Note: the PDK is modified. The flow below ran on ASAP7 with modified .lib files, in which the cells' delays, pin capacitances and power were randomly rescaled. The results are therefore not those of the original ASAP7. The other PDK files (.lef, .gds, wire RC) are unchanged.

**src/rtl/plic_gateway.sv**
```systemverilog
// Per-source interrupt gateway in front of the PLIC: turns raw level/edge lines into one-cycle requests.
// Define PLIC_GW_SYNC_EN to add a 2-flop synchronizer on each src_irq bit (asynchronous device domains).
module plic_gateway #(
    parameter int NSRC  = 2,
    parameter int CNT_W = 4
) (
    input  logic            clk,
    input  logic            rst,
    input  logic [NSRC-1:0] src_irq,
    input  logic [NSRC-1:0] src_edge,
    input  logic [NSRC-1:0] gw_enable,
    input  logic [NSRC-1:0] complete,
    input  logic [NSRC-1:0] ovf_clr,
    output logic [NSRC-1:0] irq_req,
    output logic [NSRC-1:0] in_service,
    output logic [NSRC-1:0] ovf
);

    typedef enum logic [1:0] {
        ST_IDLE = 2'd0,
        ST_FIRE = 2'd1,
        ST_WAIT = 2'd2
    } gw_state_e;

    localparam logic [CNT_W-1:0] CNT_MAX = '1;
    localparam logic [CNT_W-1:0] CNT_ONE = {{(CNT_W-1){1'b0}}, 1'b1};

    logic [NSRC-1:0] s_q;
    logic [NSRC-1:0] s_prev_q;
    logic [NSRC-1:0] new_edge;

`ifdef PLIC_GW_SYNC_EN
    logic [NSRC-1:0] sync1_q;
    logic [NSRC-1:0] sync2_q;

    always_ff @(posedge clk or posedge rst) begin
        if (rst) begin
            sync1_q  <= '0;
            sync2_q  <= '0;
            s_q      <= '0;
            s_prev_q <= '0;
        end else begin
            sync1_q  <= src_irq;
            sync2_q  <= sync1_q;
            s_q      <= sync2_q;
            s_prev_q <= s_q;
        end
    end
`else
    always_ff @(posedge clk or posedge rst) begin
        if (rst) begin
            s_q      <= '0;
            s_prev_q <= '0;
        end else begin
            s_q      <= src_irq;
            s_prev_q <= s_q;
        end
    end
`endif

    assign new_edge = s_q & ~s_prev_q;

    for (genvar i = 0; i < NSRC; i++) begin : g_src
        gw_state_e        state_q;
        gw_state_e        state_d;
        logic [CNT_W-1:0] cnt_q;
        logic [CNT_W-1:0] cnt_d;
        logic             ovf_q;
        logic             ovf_d;
        logic             cnt_nz;
        logic             avail;
        logic             take;

        always_ff @(posedge clk or posedge rst) begin
            if (rst) begin
                state_q <= ST_IDLE;
                cnt_q   <= '0;
                ovf_q   <= 1'b0;
            end else begin
                state_q <= state_d;
                cnt_q   <= cnt_d;
                ovf_q   <= ovf_d;
            end
        end

        always_comb begin
            cnt_nz  = (cnt_q != '0);
            avail   = gw_enable[i] & (src_edge[i] ? (cnt_nz | new_edge[i]) : s_q[i]);
            take    = (state_q == ST_IDLE) & avail;
            state_d = state_q;
            cnt_d   = cnt_q;
            ovf_d   = ovf_q;

            unique case (state_q)
                ST_IDLE: if (avail) state_d = ST_FIRE;
                ST_FIRE: state_d = ST_WAIT;
                ST_WAIT: if (complete[i]) state_d = ST_IDLE;
                default: state_d = ST_IDLE;
            endcase

            // A same-cycle saturation drop overrides the software clear below.
            if (ovf_clr[i]) ovf_d = 1'b0;

            if (!src_edge[i] || !gw_enable[i]) begin
                cnt_d = '0;
            end else if (take) begin
                // Taking a queued edge while a new one arrives leaves the count unchanged.
                if (cnt_nz && !new_edge[i]) cnt_d = cnt_q - CNT_ONE;
            end else if (new_edge[i]) begin
                if (cnt_q == CNT_MAX) ovf_d = 1'b1;
                else                  cnt_d = cnt_q + CNT_ONE;
            end
        end

        assign irq_req[i]    = (state_q == ST_FIRE);
        assign in_service[i] = (state_q == ST_WAIT);
        assign ovf[i]        = ovf_q;
    end

endmodule

```
**config.mk**
```make
export PLATFORM = asap7
export DESIGN_NAME = plic_gateway
export DESIGN_NICKNAME = d
export VERILOG_FILES = /design/src/rtl/plic_gateway.sv
export SDC_FILE = /design/constraint.sdc
export NUM_CORES = 1
export LEC_CHECK = 0
export ABC_AREA = 1
export BUFFER_PORTS_ARGS = -buffer_cell BUFx2_ASAP7_75t_R
export CORE_MARGIN = 1
export CORE_UTILIZATION = 50
export CORNER = WC
export DETAILED_ROUTE_END_ITERATION = 12
export PLACE_DENSITY = 0.74
export SLEW_MARGIN = 40
export SYNTH_ARGS = -nofsm -noshare
export SYNTH_HDL_FRONTEND = slang
export SYNTH_SLANG_ARGS = --single-unit
export WC_NLDM_LIB_FILES = /design/modified/asap7sc7p5t_AO_RVT_SS_nldm_211120.lib /design/modified/asap7sc7p5t_INVBUF_RVT_SS_nldm_220122.lib /design/modified/asap7sc7p5t_OA_RVT_SS_nldm_211120.lib /design/modified/asap7sc7p5t_SIMPLE_RVT_SS_nldm_211120.lib /design/modified/asap7sc7p5t_SEQ_RVT_SS_nldm_220123.lib
```
**constraint.sdc**
```tcl
# times in ps, capacitances in fF
create_clock -name clk -period 670 [get_ports clk]
set_clock_uncertainty 10 [all_clocks]
set_input_delay 100.5 -clock clk [delete_from_list [all_inputs] [get_ports clk]]
set_output_delay 100.5 -clock clk [all_outputs]
set_load 3 [all_outputs]
```
**asap7_excerpts/config.mk**
```make
# Excerpt of asap7/config.mk
# The design's config.mk overrides what is set with ?=.
export DONT_USE_CELLS          = *x1p*_ASAP7* *xp*_ASAP7*
export DONT_USE_CELLS          += SDF* ICG*
export IO_PLACER_H             ?= M4
export IO_PLACER_V             ?= M5
export PLACE_DENSITY ?= 0.60
export MIN_ROUTING_LAYER       ?= M2
export MIN_CLK_ROUTING_LAYER   ?= M4
export MAX_ROUTING_LAYER       ?= M7
```
**asap7_excerpts/tech.lef**
```lef
# Excerpt of asap7/lef/asap7_tech_1x_201209.lef
LAYER M1
  TYPE ROUTING ;
  DIRECTION VERTICAL ;
  PITCH 0.036 ;
  WIDTH 0.018 ;
END M1
LAYER M2
  TYPE ROUTING ;
  DIRECTION HORIZONTAL ;
  WIDTH 0.018 ;
  PITCH 0.045 0.036 ;
END M2
LAYER M3
  TYPE ROUTING ;
  DIRECTION VERTICAL ;
  PITCH 0.036 ;
  WIDTH 0.018 ;
END M3
LAYER M4
  TYPE ROUTING ;
  DIRECTION HORIZONTAL ;
  PITCH 0.048 ;
  WIDTH 0.024 ;
END M4
LAYER M5
  TYPE ROUTING ;
  DIRECTION VERTICAL ;
  PITCH 0.048 ;
  WIDTH 0.024 ;
END M5
LAYER M6
  TYPE ROUTING ;
  DIRECTION HORIZONTAL ;
  PITCH 0.064 ;
  WIDTH 0.032 ;
END M6
LAYER M7
  TYPE ROUTING ;
  DIRECTION VERTICAL ;
  PITCH 0.064 ;
  WIDTH 0.032 ;
  TYPE ROUTING ;
  DIRECTION VERTICAL ;
END M7
# Excerpt of asap7/lef/asap7sc7p5t_28_R_1x_220121a.lef
SITE asap7sc7p5t
  CLASS CORE ;
  SIZE 0.054 BY 0.270 ;
END asap7sc7p5t
```
**asap7_excerpts/setRC.tcl**
```tcl
# Excerpt of asap7/setRC.tcl
# Resistance in kohm and capacitance in fF, per um of wire. Final timing uses extracted values instead.
set_layer_rc -layer M2 -resistance 4.62311E-02 -capacitance 1.84542E-01
set_layer_rc -layer M3 -resistance 3.63251E-02 -capacitance 1.53955E-01
set_layer_rc -layer M4 -resistance 2.03083E-02 -capacitance 1.89434E-01
set_layer_rc -layer M5 -resistance 1.93005E-02 -capacitance 1.71593E-01
set_layer_rc -layer M6 -resistance 1.18619E-02 -capacitance 1.76146E-01
set_layer_rc -layer M7 -resistance 1.25311E-02 -capacitance 1.47030E-01
set_wire_rc -signal -resistance 3.23151E-02 -capacitance 1.73323E-01
set_wire_rc -clock -resistance 5.13971E-02 -capacitance 1.44549E-01
```
**asap7_excerpts/modified/cells.lib**
```liberty
/* modified .lib: these are not the original PDK's values */
/* Excerpt of the modified library that the flow read. Cells: for some kinds of gate, the type with
   the most total area after synthesis of run 1. Some cells of the worst setup path after layout of
   run 1 are included. Delay tables are given for some arcs of that path, cut to the rows and
   columns near its slews and loads. Of an arc's conditions, only those that set its delay on the
   path are kept. The other tables are samples, cut to their first index points. Units and nominal
   conditions, the same in each file, are given once. Everything else is left out. */
/* /design/modified/asap7sc7p5t_AO_RVT_SS_nldm_211120.lib (modified) */
library (asap7sc7p5t_AO_RVT_SS_nldm_211120) {
  delay_model : table_lookup;
  capacitive_load_unit (1,ff);
  leakage_power_unit : "1pW";
  time_unit : "1ps";
  voltage_unit : "1V";
  nom_voltage : 0.63;
  lu_table_template (delay_template_7x7_x1) {
    variable_1 : input_net_transition;
    variable_2 : total_output_net_capacitance;
  }
  power_lut_template (power_template_7x7_x1) {
    variable_1 : input_transition_time;
    variable_2 : total_output_net_capacitance;
  }
  cell (AOI21x1_ASAP7_75t_R) {
    area : 0.11664;
    leakage_power () {
      value : 832.034;
    }
    pin (Y) {
      direction : output;
      function : "(!A1 * !B) + (!A2 * !B)";
      max_capacitance : 23.04;
      timing () {
        related_pin : "A1";
        timing_sense : negative_unate;
        timing_type : combinational;
        cell_rise (delay_template_7x7_x1) {
          index_1 ("5, 10");
          index_2 ("0.36, 0.72");
          values ( \
            "15.1761, 18.2734", \
            "16.6741, 19.794" \
          );
        }
      }
      internal_power () {
        related_pin : "B";
        when : "(!A1 * !A2)";
        rise_power (power_template_7x7_x1) {
          index_1 ("5, 10");
          index_2 ("0.36, 0.72");
          values ( \
            "0.146476, 0.14827", \
            "0.143952, 0.144903" \
          );
        }
      }
    }
    pin (A1) {
      direction : input;
      capacitance : 0.854443;
    }
    pin (A2) {
      direction : input;
      capacitance : 0.734842;
    }
    pin (B) {
      direction : input;
      capacitance : 0.88507;
    }
  }
}
/* /design/modified/asap7sc7p5t_INVBUF_RVT_SS_nldm_220122.lib (modified) */
library (asap7sc7p5t_INVBUF_RVT_SS_nldm_211120) {
  lu_table_template (delay_template_7x7_x1) {
    variable_1 : input_net_transition;
    variable_2 : total_output_net_capacitance;
  }
  cell (BUFx2_ASAP7_75t_R) {
    area : 0.0729;
    leakage_power () {
      value : 1452.14;
    }
    pin (Y) {
      direction : output;
      function : "A";
      max_capacitance : 92.16;
      timing () {
        related_pin : "A";
        timing_sense : positive_unate;
        timing_type : combinational;
        cell_rise (delay_template_7x7_x1) {
          index_1 ("5, 10, 20");
          index_2 ("1.44, 2.88, 5.76");
          values ( \
            "39.7836, 48.4188, 64.1656", \
            "42.8758, 51.5497, 67.1345", \
            "48.7321, 57.3278, 73.089" \
          );
        }
      }
    }
    pin (A) {
      direction : input;
      capacitance : 0.440655;
    }
  }
  cell (INVx1_ASAP7_75t_R) {
    area : 0.04374;
    leakage_power () {
      value : 459.653;
    }
    pin (Y) {
      direction : output;
      function : "!A";
      max_capacitance : 46.08;
    }
    pin (A) {
      direction : input;
      capacitance : 0.416712;
    }
  }
  cell (INVx3_ASAP7_75t_R) {
    area : 0.0729;
    pin (Y) {
      direction : output;
      function : "!A";
      max_capacitance : 92.16;
      timing () {
        related_pin : "A";
        timing_sense : negative_unate;
        timing_type : combinational;
        cell_fall (delay_template_7x7_x1) {
          index_1 ("20, 40");
          index_2 ("1.44, 2.88");
          values ( \
            "22.2174, 28.4861", \
            "29.6242, 38.6446" \
          );
        }
      }
    }
    pin (A) {
      direction : input;
      capacitance : 1.18236;
    }
  }
}
/* /design/modified/asap7sc7p5t_OA_RVT_SS_nldm_211120.lib (modified) */
library (asap7sc7p5t_OA_RVT_SS_nldm_211120) {
  lu_table_template (delay_template_7x7_x1) {
    variable_1 : input_net_transition;
    variable_2 : total_output_net_capacitance;
  }
  cell (OAI21x1_ASAP7_75t_R) {
    area : 0.11664;
    leakage_power () {
      value : 1107.34;
    }
    pin (Y) {
      direction : output;
      function : "(!A1 * !A2) + (!B)";
      max_capacitance : 46.08;
    }
    pin (A1) {
      direction : input;
      capacitance : 0.935698;
    }
    pin (A2) {
      direction : input;
      capacitance : 0.795674;
    }
    pin (B) {
      direction : input;
      capacitance : 1.06248;
    }
  }
  cell (OAI22x1_ASAP7_75t_R) {
    area : 0.1458;
    pin (Y) {
      direction : output;
      function : "(!A1 * !A2) + (!B1 * !B2)";
      max_capacitance : 46.08;
      timing () {
        related_pin : "A2";
        timing_sense : negative_unate;
        timing_type : combinational;
        when : "(!A1 * B1 * !B2)";
        cell_rise (delay_template_7x7_x1) {
          index_1 ("20, 40, 80");
          index_2 ("0.72, 1.44");
          values ( \
            "26.0532, 32.4659", \
            "32.9782, 40.6503", \
            "42.0994, 52.1477" \
          );
        }
      }
    }
    pin (A1) {
      direction : input;
      capacitance : 0.897599;
    }
    pin (A2) {
      direction : input;
      capacitance : 1.02356;
    }
    pin (B1) {
      direction : input;
      capacitance : 0.819158;
    }
    pin (B2) {
      direction : input;
      capacitance : 0.945008;
    }
  }
}
/* /design/modified/asap7sc7p5t_SIMPLE_RVT_SS_nldm_211120.lib (modified) */
library (asap7sc7p5t_SIMPLE_RVT_SS_nldm_211120) {
  lu_table_template (delay_template_7x7_x1) {
    variable_1 : input_net_transition;
    variable_2 : total_output_net_capacitance;
  }
  power_lut_template (power_template_7x7_x1) {
    variable_1 : input_transition_time;
    variable_2 : total_output_net_capacitance;
  }
  cell (AND2x2_ASAP7_75t_R) {
    area : 0.08748;
    leakage_power () {
      value : 1626.09;
    }
    pin (Y) {
      direction : output;
      function : "(A * B)";
      max_capacitance : 92.16;
      timing () {
        related_pin : "A";
        timing_sense : positive_unate;
        timing_type : combinational;
        cell_rise (delay_template_7x7_x1) {
          index_1 ("5, 10, 20");
          index_2 ("1.44, 2.88");
          values ( \
            "31.4481, 37.7538", \
            "33.0328, 39.3354", \
            "35.9441, 42.2271" \
          );
        }
      }
      internal_power () {
        related_pin : "B";
        rise_power (power_template_7x7_x1) {
          index_1 ("5, 10, 20");
          index_2 ("1.44, 2.88, 5.76");
          values ( \
            "0.129129, 0.134755, 0.139752", \
            "0.12755, 0.132803, 0.137937", \
            "0.124247, 0.129113, 0.13396" \
          );
        }
      }
    }
    pin (A) {
      direction : input;
      capacitance : 0.344572;
    }
    pin (B) {
      direction : input;
      capacitance : 0.377599;
    }
  }
  cell (FAx1_ASAP7_75t_R) {
    area : 0.20412;
    leakage_power () {
      value : 2356.74;
    }
    pin (CON) {
      direction : output;
      function : "(!A * !B) + (!A * !CI) + (!B * !CI)";
      max_capacitance : 46.08;
      timing () {
        related_pin : "CI";
        timing_sense : negative_unate;
        timing_type : combinational;
        when : "(!A * B)";
        cell_rise (delay_template_7x7_x1) {
          index_1 ("20, 40");
          index_2 ("0.72, 1.44");
          values ( \
            "33.9337, 44.0288", \
            "40.4485, 50.3929" \
          );
        }
      }
    }
    pin (SN) {
      direction : output;
      function : "(A * B * !CI) + (A * !B * CI) + (!A * B * CI) + (!A * !B * !CI)";
      max_capacitance : 46.08;
    }
    pin (A) {
      direction : input;
      capacitance : 1.63098;
    }
    pin (B) {
      direction : input;
      capacitance : 1.78458;
    }
    pin (CI) {
      direction : input;
      capacitance : 1.35422;
    }
  }
  cell (NAND2x1_ASAP7_75t_R) {
    area : 0.08748;
    pin (Y) {
      direction : output;
      function : "(!A) + (!B)";
      max_capacitance : 46.08;
      timing () {
        related_pin : "B";
        timing_sense : negative_unate;
        timing_type : combinational;
        cell_fall (delay_template_7x7_x1) {
          index_1 ("80, 160");
          index_2 ("1.44, 2.88");
          values ( \
            "57.4644, 78.8508", \
            "74.162, 103.534" \
          );
        }
      }
    }
    pin (A) {
      direction : input;
      capacitance : 0.776915;
    }
    pin (B) {
      direction : input;
      capacitance : 0.776533;
    }
  }
  cell (NAND2x2_ASAP7_75t_R) {
    area : 0.1458;
    leakage_power () {
      value : 1142.28;
    }
    pin (Y) {
      direction : output;
      function : "(!A) + (!B)";
      max_capacitance : 92.16;
    }
    pin (A) {
      direction : input;
      capacitance : 1.50462;
    }
    pin (B) {
      direction : input;
      capacitance : 1.6052;
    }
  }
  cell (NOR2x1_ASAP7_75t_R) {
    area : 0.08748;
    leakage_power () {
      value : 1122.6;
    }
    pin (Y) {
      direction : output;
      function : "(!A * !B)";
      max_capacitance : 46.08;
    }
    pin (A) {
      direction : input;
      capacitance : 0.723958;
    }
    pin (B) {
      direction : input;
      capacitance : 0.735854;
    }
  }
  cell (NOR2x2_ASAP7_75t_R) {
    area : 0.1458;
    pin (Y) {
      direction : output;
      function : "(!A * !B)";
      max_capacitance : 92.16;
      timing () {
        related_pin : "A";
        timing_sense : negative_unate;
        timing_type : combinational;
        cell_rise (delay_template_7x7_x1) {
          index_1 ("40, 80, 160");
          index_2 ("1.44, 2.88");
          values ( \
            "28.9476, 36.3321", \
            "34.9242, 44.3154", \
            "40.8448, 53.3758" \
          );
        }
      }
    }
    pin (A) {
      direction : input;
      capacitance : 1.3938;
    }
    pin (B) {
      direction : input;
      capacitance : 1.48396;
    }
  }
  cell (TIEHIx1_ASAP7_75t_R) {
    area : 0.04374;
    leakage_power () {
      value : 0.744823;
    }
    pin (H) {
      direction : output;
      function : "1";
    }
  }
  cell (XOR2x2_ASAP7_75t_R) {
    area : 0.16038;
    leakage_power () {
      value : 2699.05;
    }
    pin (Y) {
      direction : output;
      function : "(A * !B) + (!A * B)";
      max_capacitance : 92.16;
      timing () {
        related_pin : "B";
        timing_sense : positive_unate;
        timing_type : combinational;
        when : "!A";
        cell_fall (delay_template_7x7_x1) {
          index_1 ("10, 20, 40, 80");
          index_2 ("1.44, 2.88");
          values ( \
            "47.2073, 53.5532", \
            "49.9227, 56.2697", \
            "55.6527, 62.0162", \
            "65.5281, 72.0075" \
          );
        }
      }
      timing () {
        related_pin : "B";
        timing_sense : negative_unate;
        timing_type : combinational;
        when : "A";
        cell_fall (delay_template_7x7_x1) {
          index_1 ("10, 20, 40, 80");
          index_2 ("1.44, 2.88");
          values ( \
            "46.4557, 51.6105", \
            "49.3121, 54.4752", \
            "54.4592, 59.6252", \
            "61.8278, 67.0013" \
          );
        }
      }
    }
    pin (A) {
      direction : input;
      capacitance : 0.787947;
    }
    pin (B) {
      direction : input;
      capacitance : 0.838075;
    }
  }
}
/* /design/modified/asap7sc7p5t_SEQ_RVT_SS_nldm_220123.lib (modified) */
library (asap7sc7p5t_SEQ_RVT_SS_nldm_220123) {
  lu_table_template (delay_template_7x7) {
    variable_1 : input_net_transition;
    variable_2 : total_output_net_capacitance;
  }
  power_lut_template (passive_power_template_7x1) {
    variable_1 : input_transition_time;
  }
  cell (DFFASRHQNx1_ASAP7_75t_R) {
    area : 0.37908;
    leakage_power () {
      value : 3203.51;
    }
    pin (QN) {
      direction : output;
      function : "IQN";
      max_capacitance : 46.08;
      timing () {
        related_pin : "CLK";
        timing_sense : non_unate;
        timing_type : rising_edge;
        cell_fall (delay_template_7x7) {
          index_1 ("40, 80");
          index_2 ("2.88, 5.76, 11.52");
          values ( \
            "217.569, 255.962, 317.143", \
            "238.238, 276.67, 337.86" \
          );
        }
      }
    }
    pin (CLK) {
      direction : input;
      capacitance : 0.451341;
      internal_power () {
        when : "(!D * !RESETN * !SETN * !QN)";
        rise_power (passive_power_template_7x1) {
          index_1 ("5, 10");
          values ( \
            "0.210145, 0.208589" \
          );
        }
      }
    }
    pin (D) {
      direction : input;
      capacitance : 0.548923;
    }
    pin (RESETN) {
      direction : input;
      capacitance : 0.732186;
    }
    pin (SETN) {
      direction : input;
      capacitance : 1.06747;
    }
    ff (IQN,IQNN) {
      clear : "!SETN";
      clocked_on : "CLK";
      next_state : "!D";
      preset : "!RESETN";
    }
  }
}
```
(results with the modified .lib)
; ---- Cells and area after synthesis of run 1, for the excerpt's cell types
[synth_cell_usage]
columns = cell_type, count, area_um2
row1 = DFFASRHQNx1, 18, 6.823
row2 = AND2x2, 17, 1.487
row3 = AOI21x1, 12, 1.400
row4 = NOR2x1, 13, 1.137
row5 = INVx1, 22, 0.962
row6 = XOR2x2, 5, 0.802
row7 = OAI21x1, 6, 0.700
row8 = OAI22x1, 4, 0.583
row9 = NOR2x2, 3, 0.437
row10 = FAx1, 2, 0.408
row11 = BUFx2, 5, 0.364
row12 = NAND2x2, 2, 0.292
row13 = NAND2x1, 3, 0.262
row14 = INVx3, 2, 0.146
row15 = TIEHIx1, 1, 0.044
row16 = other types (11), 27, 3.208
row17 = total, 142, 19.056

; ---- Cell delays on the worst setup path of the routed design of run 1
; Extracted parasitics: loads include the wires, and delays are computed at the effective capacitance, not at the whole load.
[layout_launch]
path_type = register to register
launch_clk_at_ps = 109.0
[layout_path_arcs]
columns = cell_type, arc, edge_in_out, wire_delay_in_ps, in_slew_ps, fanout, output_load_fF, arc_delay_ps, out_arrival_ps
row1 = DFFASRHQNx1, CLK to QN, rise to fall, 0.0, 76.3, 2, 3.24, 241.0, 350.1
row2 = NAND2x1, B to Y, fall to rise, 0.2, 120.0, 2, 1.32, 86.6, 436.9
row3 = NAND2x1, B to Y, rise to fall, 0.1, 99.1, 1, 1.46, 61.7, 498.7
row4 = NOR2x2, A to Y, fall to rise, 0.1, 72.4, 2, 1.88, 36.5, 535.3
row5 = INVx3, A to Y, rise to fall, 0.1, 40.0, 1, 1.54, 30.2, 565.6
row6 = FAx1, CI to CON, fall to rise, 0.2, 30.0, 1, 0.88, 39.4, 605.2
row7 = XOR2x2, B to Y, rise to fall, 0.1, 64.3, 1, 0.95, 57.1, 662.4
row8 = XOR2x2, B to Y, fall to fall, 0.1, 18.5, 1, 1.26, 48.7, 711.2
row9 = OAI22x1, A2 to Y, fall to rise, 0.1, 20.1, 1, 0.72, 26.1, 737.4
[layout_capture]
arrival_time_ps = 737.5
required_time_ps = 717.7
slack_ps = -19.8

(results with the modified .lib)
==> metrics, run 1 <==
Worst-Margin Slew=168 ps; IO buf count=17; DRT antenna net count=0; max-cap viol count=0; CTS tree=built; GR Overflow Total=0; CP startpoint=s_q[0]; H-tree depth=1; Synth Register Bits=18; unrepaired setup endpoints after global routing=yes; Routed WL per cell=1.27 um; fin. max-slew vios=0; register-to-register setup slack=-20 ps; Synth Cell Area=19.1 sq um; minimum clock period=690 ps; CP arrival=737 ps; Total Wirelength=303 um; I/O pins=18; vias per cell=about 5.4; largest net degree at the start of global routing=19; Sw Ratio=0.418; CTS Buffer Depth=2; CTS Buf Count=3; Setup Buffers After CTS=0; worst skew pair latency=around 110 ps; placed wire-length estimate=254 um; Reg power frac=0.294; Critical Path End=g_src[0].cnt_q[2]; Mapped Cells=142; die area=66.8 sq um; status=finished with violations; FMAX=approximately 1.4 GHz; worst hold path class=in2async; Yosys top cell area share=0.358; Final Cycle Share=1.03; P&R area growth vs syn=25.5%; Clock Sinks=18; final hold vios=0; setup TNS=-20.2 ps; net load switching power=about 0.035 mW; worst-path fanout max=2; post-route DRC violation count=0; Core Region=about 36 sq um; CP required=718 ps; Critical Path Start Type=register; post-route insts no fill=238; overall routing resource usage=0.0602; row count=22; CTS Root Cell=BUFx2; antenna cell count=0; syn avg cell area=0.134 sq um; final setup margin=-19.8 ps; Netlist cell types=26; reg2reg end=g_src[0].cnt_q[2]; clock power share=0.121; WS Path Type=reg2reg; register area share after synthesis=0.358; placed cells=roughly 230; Core Util, Final=0.660; R2R depth=8; Internal=0.0482 mW; Die X=8.17 um; share of cells above drive strength 1=0.397; RePlAce Congestion=0.471; via count=1274; worst relative slew slack=0.474; power density over the cells=between 3000 and 4000 nW/um^2; Die H=slightly above 8 um; Setup crit end kind=register; post-synth top area cell=DFFASRHQNx1; first-pass GRT wire length=528 um; vias in the first global route=1292; failing checks=negative setup slack; YS warnings=1; Final nets=210; Max IR drop VDD=1.21 mV; Comb power frac=0.584; Setup Viol. Count Final=2; Worst Hold Slack=about 25 ps; reg2reg start=s_q[0]; Clk pin slew, worst setup/hold paths=~76 ps; Initial Util=0.526; post-place setup slack=-18.6 ps; 1st-iter DRT viols=14; DR pass1 iterations=2; static leakage=175 nW; leading post-synthesis cells by cell area=DFFASRHQNx1 36%, AND2x2 7.8%, AOI21x1 7.3%
cell type report:
class | count | area, sq um
sequential | 18 | 6.82
inverter | 27 | 1.44
timing repair buffer | 38 | 2.95
tap | 44 | 1.28
tie | 18 | 0.787
multi-input combinational | 90 | 10.4
fill | 227 | 12.3
clock buffer | 3 | 0.219
power by group through the flow:
stage	clock (mW)	sequential (mW)	combinational, mW
global route	0.0108	0.0247	0.0512
finish	0.0101	0.0245	0.0485
floorplan	0	0.0272	0.0378
global placement	0	0.0250	0.0472
detailed placement	0	0.0250	0.0481
CTS	0.0105	0.0245	0.0488
Yosys cell counts:
library cell  instances
AND2x2               17
AND2x4                1
AND3x1                6
AO21x1                5
AO32x1                2
AOI21x1              12
AOI22x1               1
BUFx2                 5
BUFx6f                1
DFFASRHQNx1          18
FAx1                  2
INVx1                22
INVx2                 1
INVx3                 2
INVx5                 1
INVx6                 1
NAND2x1               3
NAND2x2               2
NOR2x1               13
NOR2x2                3
NOR3x1                7
OAI21x1               6
OAI22x1               4
TIEHIx1               1
XOR2x1                1
XOR2x2                5
what timing repair did:
item,4_1_cts,5_1_grt
resized for setup,0,1
hold buffers,9,0
endpoints found under the hold margin,24,0
setup endpoints to repair,3,5
pin swaps,1,0
worst min path at each step:
| stage | end | slack [ps] | cells past startpoint | from |
|---|---|---|---|---|
| after floorplan | s_q[0] | 55 | 0 | src_irq[0] |
| after global placement | s_q[1] | 101 | 1 | src_irq[1] |
| after detailed placement | s_q[1] | 101 | 1 | src_irq[1] |
| after CTS | g_src[0].cnt_q[0] | 23 | 3 | rst |
| after global routing | g_src[1].cnt_q[3] | 27 | 3 | rst |
| final | g_src[1].ovf_q | 25 | 3 | rst |
routing by layer:
layer  global-route usage  share of wire  wire (um)  vias to the layer above
M1                      -              -          -                      524
M2                  0.121           0.36        110                      706
M3                  0.136           0.56        169                       30
M4                0.00619          0.023          7                       14
M5                 0.0279          0.050         15                        0
M6                      0              0          0                        0
M7                      0              0          0                        -
layout by cell type, fill, tap and decap left out, types with 2 or more instances in the layout:
master,count
AND2x2,16
AND2x4,2
AND3x1,6
AO21x1,5
AO32x1,2
AOI21x1,12
BUFx2,29
BUFx3,12
DFFASRHQNx1,18
FAx1,2
INVx1,20
INVx3,4
NAND2x1,2
NAND2x2,3
NOR2x1,13
NOR2x2,3
NOR3x1,7
OAI21x1,6
OAI22x1,4
TIEHIx1,18
XOR2x2,5
through the flow:
stage                     cell area [sq um]  total power, mW
after floorplan                        19.9           0.0651
after global placement                 23.0           0.0722
after detailed placement               23.0           0.0731
after CTS                              23.9           0.0837
after global routing                   23.9           0.0867
final                                  23.9           0.0831
worst max-delay path, stage by stage, from the launching register on:
cell and delay (ps):
DFFASRHQNx1 241, NAND2x1 87, NAND2x1 62, NOR2x2 36
INVx3 30, FAx1 39, XOR2x2 57, XOR2x2 49
OAI22x1 26
kinds of logic (layout without fill, tap and decap cells):
| logic type | Yosys count | in the layout | share of synthesized area |
|---|---|---|---|
| XOR/XNOR | 6 | 6 | 0.0513 |
| other | 1 | 18 | 0.00230 |
| adder cells (fa/ha/maj) | 2 | 2 | 0.0214 |
| buffers and inverters | 33 | 68 | 0.0995 |
| AO/OA/AOI/OAI | 30 | 30 | 0.184 |
| flip-flops | 18 | 18 | 0.358 |
| AND/OR/NAND/NOR | 52 | 52 | 0.284 |
sequential cells by signal (all words and copies together) (netlist names):
signal,cells
g_src.state_q,4
s_prev_q,2
g_src.cnt_q,8
g_src.ovf_q,2
s_q,2
(Power assumes the default switching activity.)
==> run 2: changes to the inputs <==
Settings changed: CTS_BUF_LIST from default to BUFx4_ASAP7_75t_R.
(results with the modified .lib)
==> metrics, run 2 (synthesized netlist as in run 1, its figures left out) <==
placed cells=226 (unchanged); status=finished with violations; Final Cycle Share=1.02 (-0.0128); row count=22 (unchanged); worst hold path class=in2reg; setup TNS=-11.2 ps (+8.97 ps); routed wl M4=9 um (+29%); CP arrival=737 ps (about the same); FMAX=1.47 GHz (+1.3%); Routed WL per cell=1.27 um (about the same); M3 WL=165 um (-2.4%); H-tree depth=1 (unchanged); Initial Util=0.526 (unchanged); post-place setup slack=-18.6 ps (unchanged); post-route DRC violation count=0 (unchanged); highest-count cells in the layout ignoring fill and taps=25 x BUFx2, 20 x INVx1, 18 x DFFASRHQNx1, 18 x TIEHIx1, 16 x AND2x2; final setup margin=-11.2 ps (+8.60 ps); CP required=726 ps (+8 ps); largest net degree at the start of global routing=19 (unchanged); die area=66.8 sq um (unchanged); placed wire-length estimate=254 um (unchanged); Total Wirelength=302 um (-0.33%); failing checks=negative setup slack; worst-path fanout max=2 (unchanged); Setup Viol. Count Final=1 (-1); number of fill cells=229 (+0.88%); Setup crit end kind=register; commonest non-fill, non-tap cell in the layout=BUFx2; routed length on M2=109 um (-0.91%); Die H=8.17 um (unchanged); max reg flops=8 (unchanged); CTS Root Cell=BUFx4; post-route insts no fill=237 (-0.42%); Core Util, Final=0.658 (-0.00121); Multi-input gate area=10.4 sq um (-0.56%); minimum clock period=681 ps (-8.60 ps); worst skew pair latency=123 ps (+13 ps); share of cells above drive strength 1=0.389 (-0.00831); vias in the first global route=1287 (-0.39%); Setup Buffers After CTS=0 (unchanged); Reg area=6.82 sq um (unchanged); worst relative slew slack=0.478 (+0.00487); overall routing resource usage=0.0604 (+0.000218); Worst Hold Slack=1.04 ps (-24.2 ps); CTS Buffer Depth=2 (unchanged); P&R area growth vs syn=25.2%; DRT antenna net count=0 (unchanged); fin. max-slew vios=0 (unchanged); IO buf count=17 (unchanged); power density over the cells=3560 nW/um^2 (+2.4%); Die X=8.17 um (unchanged); first-pass GRT wire length=526 um (-0.38%); via count=1264 (-0.78%); largest register by flop count=g_src.cnt_q; static leakage=176 nW (+0.33%); GR Overflow Total=0 (unchanged); Final nets=209 (-0.48%); vias per cell=5.33 (-0.37%); Largest regs=g_src.cnt_q x8, g_src.state_q x4; final hold vios=0 (unchanged); 1st-iter DRT viols=13 (-1); Clock Sinks=18 (unchanged); DR pass1 iterations=2 (unchanged); Clk pin slew, worst setup/hold paths=50 ps (-26 ps); WS Path Type=reg2reg; Core Region=36.2 sq um (unchanged); Critical Path Start Type=register; CTS tree=built; antenna cell count=0 (unchanged); RePlAce Congestion=0.471 (unchanged); max-cap viol count=0 (unchanged); I/O pins=18 (unchanged); Worst-Margin Slew=167 ps (-1.56 ps); CTS Buf Count=3 (unchanged); register-to-register setup slack=-11 ps (+9 ps); Max IR drop VDD=1.18 mV (-2.6%); unrepaired setup endpoints after global routing=yes
-- run 2: changes by cell type in the layout (fill, tap and decap cells not counted) --
cell     before  now
NAND2x1       2    3
BUFx4         0    3
BUFx2        29   25
NAND2x2       3    2
-- run 2: cell type report --
type                            count  area share
Tie cell                           18      0.0330
Timing Repair Buffer               37       0.120
Multi-Input combinational cell     90       0.434
Inverter                           27      0.0605
Sequential cell                    18       0.286
Tap cell                           44      0.0538
Clock buffer                        3      0.0128
-- run 2: where the power goes --
| part | switching [mW] | total (mW) | internal [mW] |
|---|---|---|---|
| logic | 0.0251 | 0.0483 | 0.0231 |
| registers | 0.00214 | 0.0244 | 0.0223 |
| clock network | 0.00728 | 0.0121 | 0.00485 |
| total | 0.0346 | 0.0849 | 0.0502 |
-- run 2: path summary, 6_finish.rpt --
kind                            startpoint  depth (start not counted)           endpoint
worst min register to register      s_q[1]                          1        s_prev_q[1]
worst min-delay path            ovf_clr[0]                          3     g_src[0].ovf_q
worst max register to register      s_q[0]                          8  g_src[0].cnt_q[2]
max in group asynchronous              rst                          3  g_src[0].cnt_q[3]
worst max-delay path                s_q[0]                          8  g_src[0].cnt_q[2]
min in group asynchronous              rst                          3     g_src[1].ovf_q
-- run 2: layer usage --
| metal | GRT usage | share of wire | up-vias |
|---|---|---|---|
| M4 | 0.00619 | 0.030 | 17 |
| M2 | 0.118 | 0.36 | 692 |
| M6 | 0 | 0 | 0 |
| M1 | - | - | 522 |
| M3 | 0.137 | 0.55 | 33 |
| M7 | 0 | 0 | - |
| M5 | 0.0318 | 0.060 | 0 |
-- run 2: timing repair --
item | CTS | global route
hold endpoints to repair | 23 | 0
gates cloned | 0 | 0
resized for setup | 0 | 0
pin swaps | 1 | 0
hold buffers | 8 | 0
endpoints found under the setup margin | 2 | 3
-- run 2: through the flow --
stage	total power, mW	area [sq um]
2_1_floorplan	0.0651	19.9
5_1_grt	0.0884	23.9
4_1_cts	0.0856	23.9
3_3_place_gp	0.0722	23.0
6_report	0.0849	23.9
3_5_place_dp	0.0731	23.0
-- run 2: worst max-delay path, stage by stage (launching register included) --
cell and delay, ps:
DFFASRHQNx1 227, NAND2x1 87, NAND2x1 62, NOR2x2 36, INVx3 30, FAx1 39, XOR2x2 57, XOR2x2 49
OAI22x1 26
==> run 3: changes to the inputs <==
Settings changed: SETUP_SLACK_MARGIN from default to 50.0.
(results with the modified .lib)
==> metrics, run 3 (synthesized netlist as in run 1, its figures left out) <==
Die H=8.17 um (unchanged); die area=66.8 sq um (unchanged); Reg area=6.82 sq um (unchanged); clock power share=0.144 (about the same); minimum clock period=675 ps (-5.95 ps); Final nets=214 (+2.4%); worst skew pair latency=123 ps (about the same); Routed WL per cell=1.26 um (-1.5%); commonest non-fill, non-tap cell in the layout=BUFx2; Clk pin slew, worst setup/hold paths=52 ps (+2 ps); worst hold path class=in2async; row count=22 (unchanged); Final Cell Area=24.8 sq um (+4.1%); post-route insts no fill=243 (+2.5%); Clock Sinks=18 (unchanged); CP required=728 ps (+2 ps); Die X=8.17 um (unchanged); final setup margin=-5.26 ps (+5.95 ps); status=finished with violations; RePlAce Congestion=0.466 (-1.0%); IO buf count=17 (unchanged); placed cell areas=23.1 sq um (+0.51%); GR Overflow Total=0 (unchanged); Critical Path Start Type=register; CTS Buffer Depth=2 (unchanged); I/O pins=18 (unchanged); Internal=0.0531 mW (+5.8%); Power Total=0.0893 mW (+5.2%); Final Cycle Share=1.01 (-0.00888); first-pass GRT wire length=551 um (+4.8%); worst-path fanout max=2 (unchanged); CP arrival=733 ps (-4 ps); Largest regs=g_src.cnt_q x8, g_src.state_q x4; vias in the first global route=1330 (+3.3%); highest-count cells in the layout ignoring fill and taps=24 x BUFx2, 18 x DFFASRHQNx1, 18 x TIEHIx1; post-place setup slack=0.216 ps (+18.8 ps); Core Region=36.2 sq um (unchanged); failing checks=negative setup slack; CTS tree=built; max-cap viol count=0 (unchanged); placed cells=226 (unchanged); Worst-Margin Slew=173 ps (+6.47 ps); WS Path Type=reg2reg; antenna cell count=0 (unchanged); post-route DRC violation count=0 (unchanged); Comb power frac=0.582 (+0.013); Sw Ratio=0.403 (-0.00363); unrepaired setup endpoints after global routing=yes; H-tree depth=1 (unchanged); Reg power frac=0.274 (-0.014); power density over the cells=3600 nW/um^2 (+1.1%); overall routing resource usage=0.0622 (+0.00180); P&R area growth vs syn=30.4%; DRT antenna net count=0 (unchanged); via count=1263 (-0.079%); largest net degree at the start of global routing=19 (unchanged); DR pass1 iterations=2 (unchanged); 1st-iter DRT viols=5 (-8); fin. max-slew vios=0 (unchanged); Initial Util=0.526 (unchanged); vias per cell=5.20 (-2.5%); largest register by flop count=g_src.cnt_q; Multi-input gate area=10.6 sq um (+2.3%); net load switching power=0.0360 mW (+4.3%); Total Wirelength=305 um (+0.99%); number of fill cells=208 (-9.2%); static leakage=192 nW (+9.5%); Core Util, Final=0.685 (+0.0270); Setup Viol. Count Final=1 (unchanged); FMAX=1.48 GHz (+0.88%); worst relative slew slack=0.458 (-0.0202); share of cells above drive strength 1=0.437 (+0.0486); CTS Root Cell=BUFx4; placed wire-length estimate=255 um (+0.35%); CTS Buf Count=3 (unchanged); final hold vios=0 (unchanged); max reg flops=8 (unchanged); Setup crit end kind=register; Max IR drop VDD=1.13 mV (-4.0%)
## run 3: cell count changes in the layout (fill, tap and decap cells not counted), sizes merged
| cell | before | now |
|---|---|---|
| BUF | 40 | 45 |
| INV | 27 | 28 |
## run 3: final timing paths
kind	to	from	cells after the start	slack, ps
worst max register to register	g_src[0].cnt_q[2]	s_q[0]	8	-5
min in group clk	g_src[1].state_q[1]	complete[1]	4	37
worst min register to register	s_prev_q[1]	s_q[1]	1	162
worst max-delay path	g_src[0].cnt_q[2]	s_q[0]	8	-5
worst min-delay path	g_src[1].state_q[0]	rst	3	22
max in group asynchronous	s_prev_q[1]	rst	3	565
## run 3: power groups by stage
| stage | logic (mW) | registers (mW) | clock network (mW) |
|---|---|---|---|
| final | 0.0520 | 0.0245 | 0.0129 |
| after floorplan | 0.0388 | 0.0272 | 0 |
| after CTS | 0.0506 | 0.0244 | 0.0133 |
| after detailed placement | 0.0490 | 0.0250 | 0 |
| after global placement | 0.0484 | 0.0250 | 0 |
| after global routing | 0.0548 | 0.0249 | 0.0140 |
## run 3: through the flow
step | hold WS (ps) | setup TNS, ps
finish | 22.2 | -5.26
global route | 22.9 | -55.2
CTS | 20.4 | -4.42
detailed placement | 101 | 0
global placement | 101 | 0
floorplan | 55.2 | -55.1
## run 3: timing repair
action,CTS,global route
gates resized for setup,3,11
hold endpoints to repair,24,0
endpoints found under the setup margin,6,12
pin swaps,9,5
setup buffers,4,0
hold buffers,9,0
## run 3: worst max-delay path, cell delays in order (launching register included)
cell and delay, ps:
DFFASRHQNx1 227, NAND2x1 84, NAND2x1 61, NOR2x2 36, INVx3 29, FAx1 40, XOR2x2 58, XOR2x2 48
OAI22x1 27
## run 3: layout make-up
type | instances | area share
timing repair buffer | 42 | 0.141
tie | 18 | 0.0317
tap | 44 | 0.0516
clock buffer | 3 | 0.0123
inverter | 27 | 0.0604
sequential | 18 | 0.275
multi-input combinational | 90 | 0.426
clock inverter | 1 | 0.00235
## run 3: per-layer routing
layer | wire length, um | global-route usage
M7 | 0 | 0
M2 | 106 | 0.123
M4 | 6 | 0.00495
M5 | 13 | 0.0279
M3 | 178 | 0.145
M6 | 0 | 0
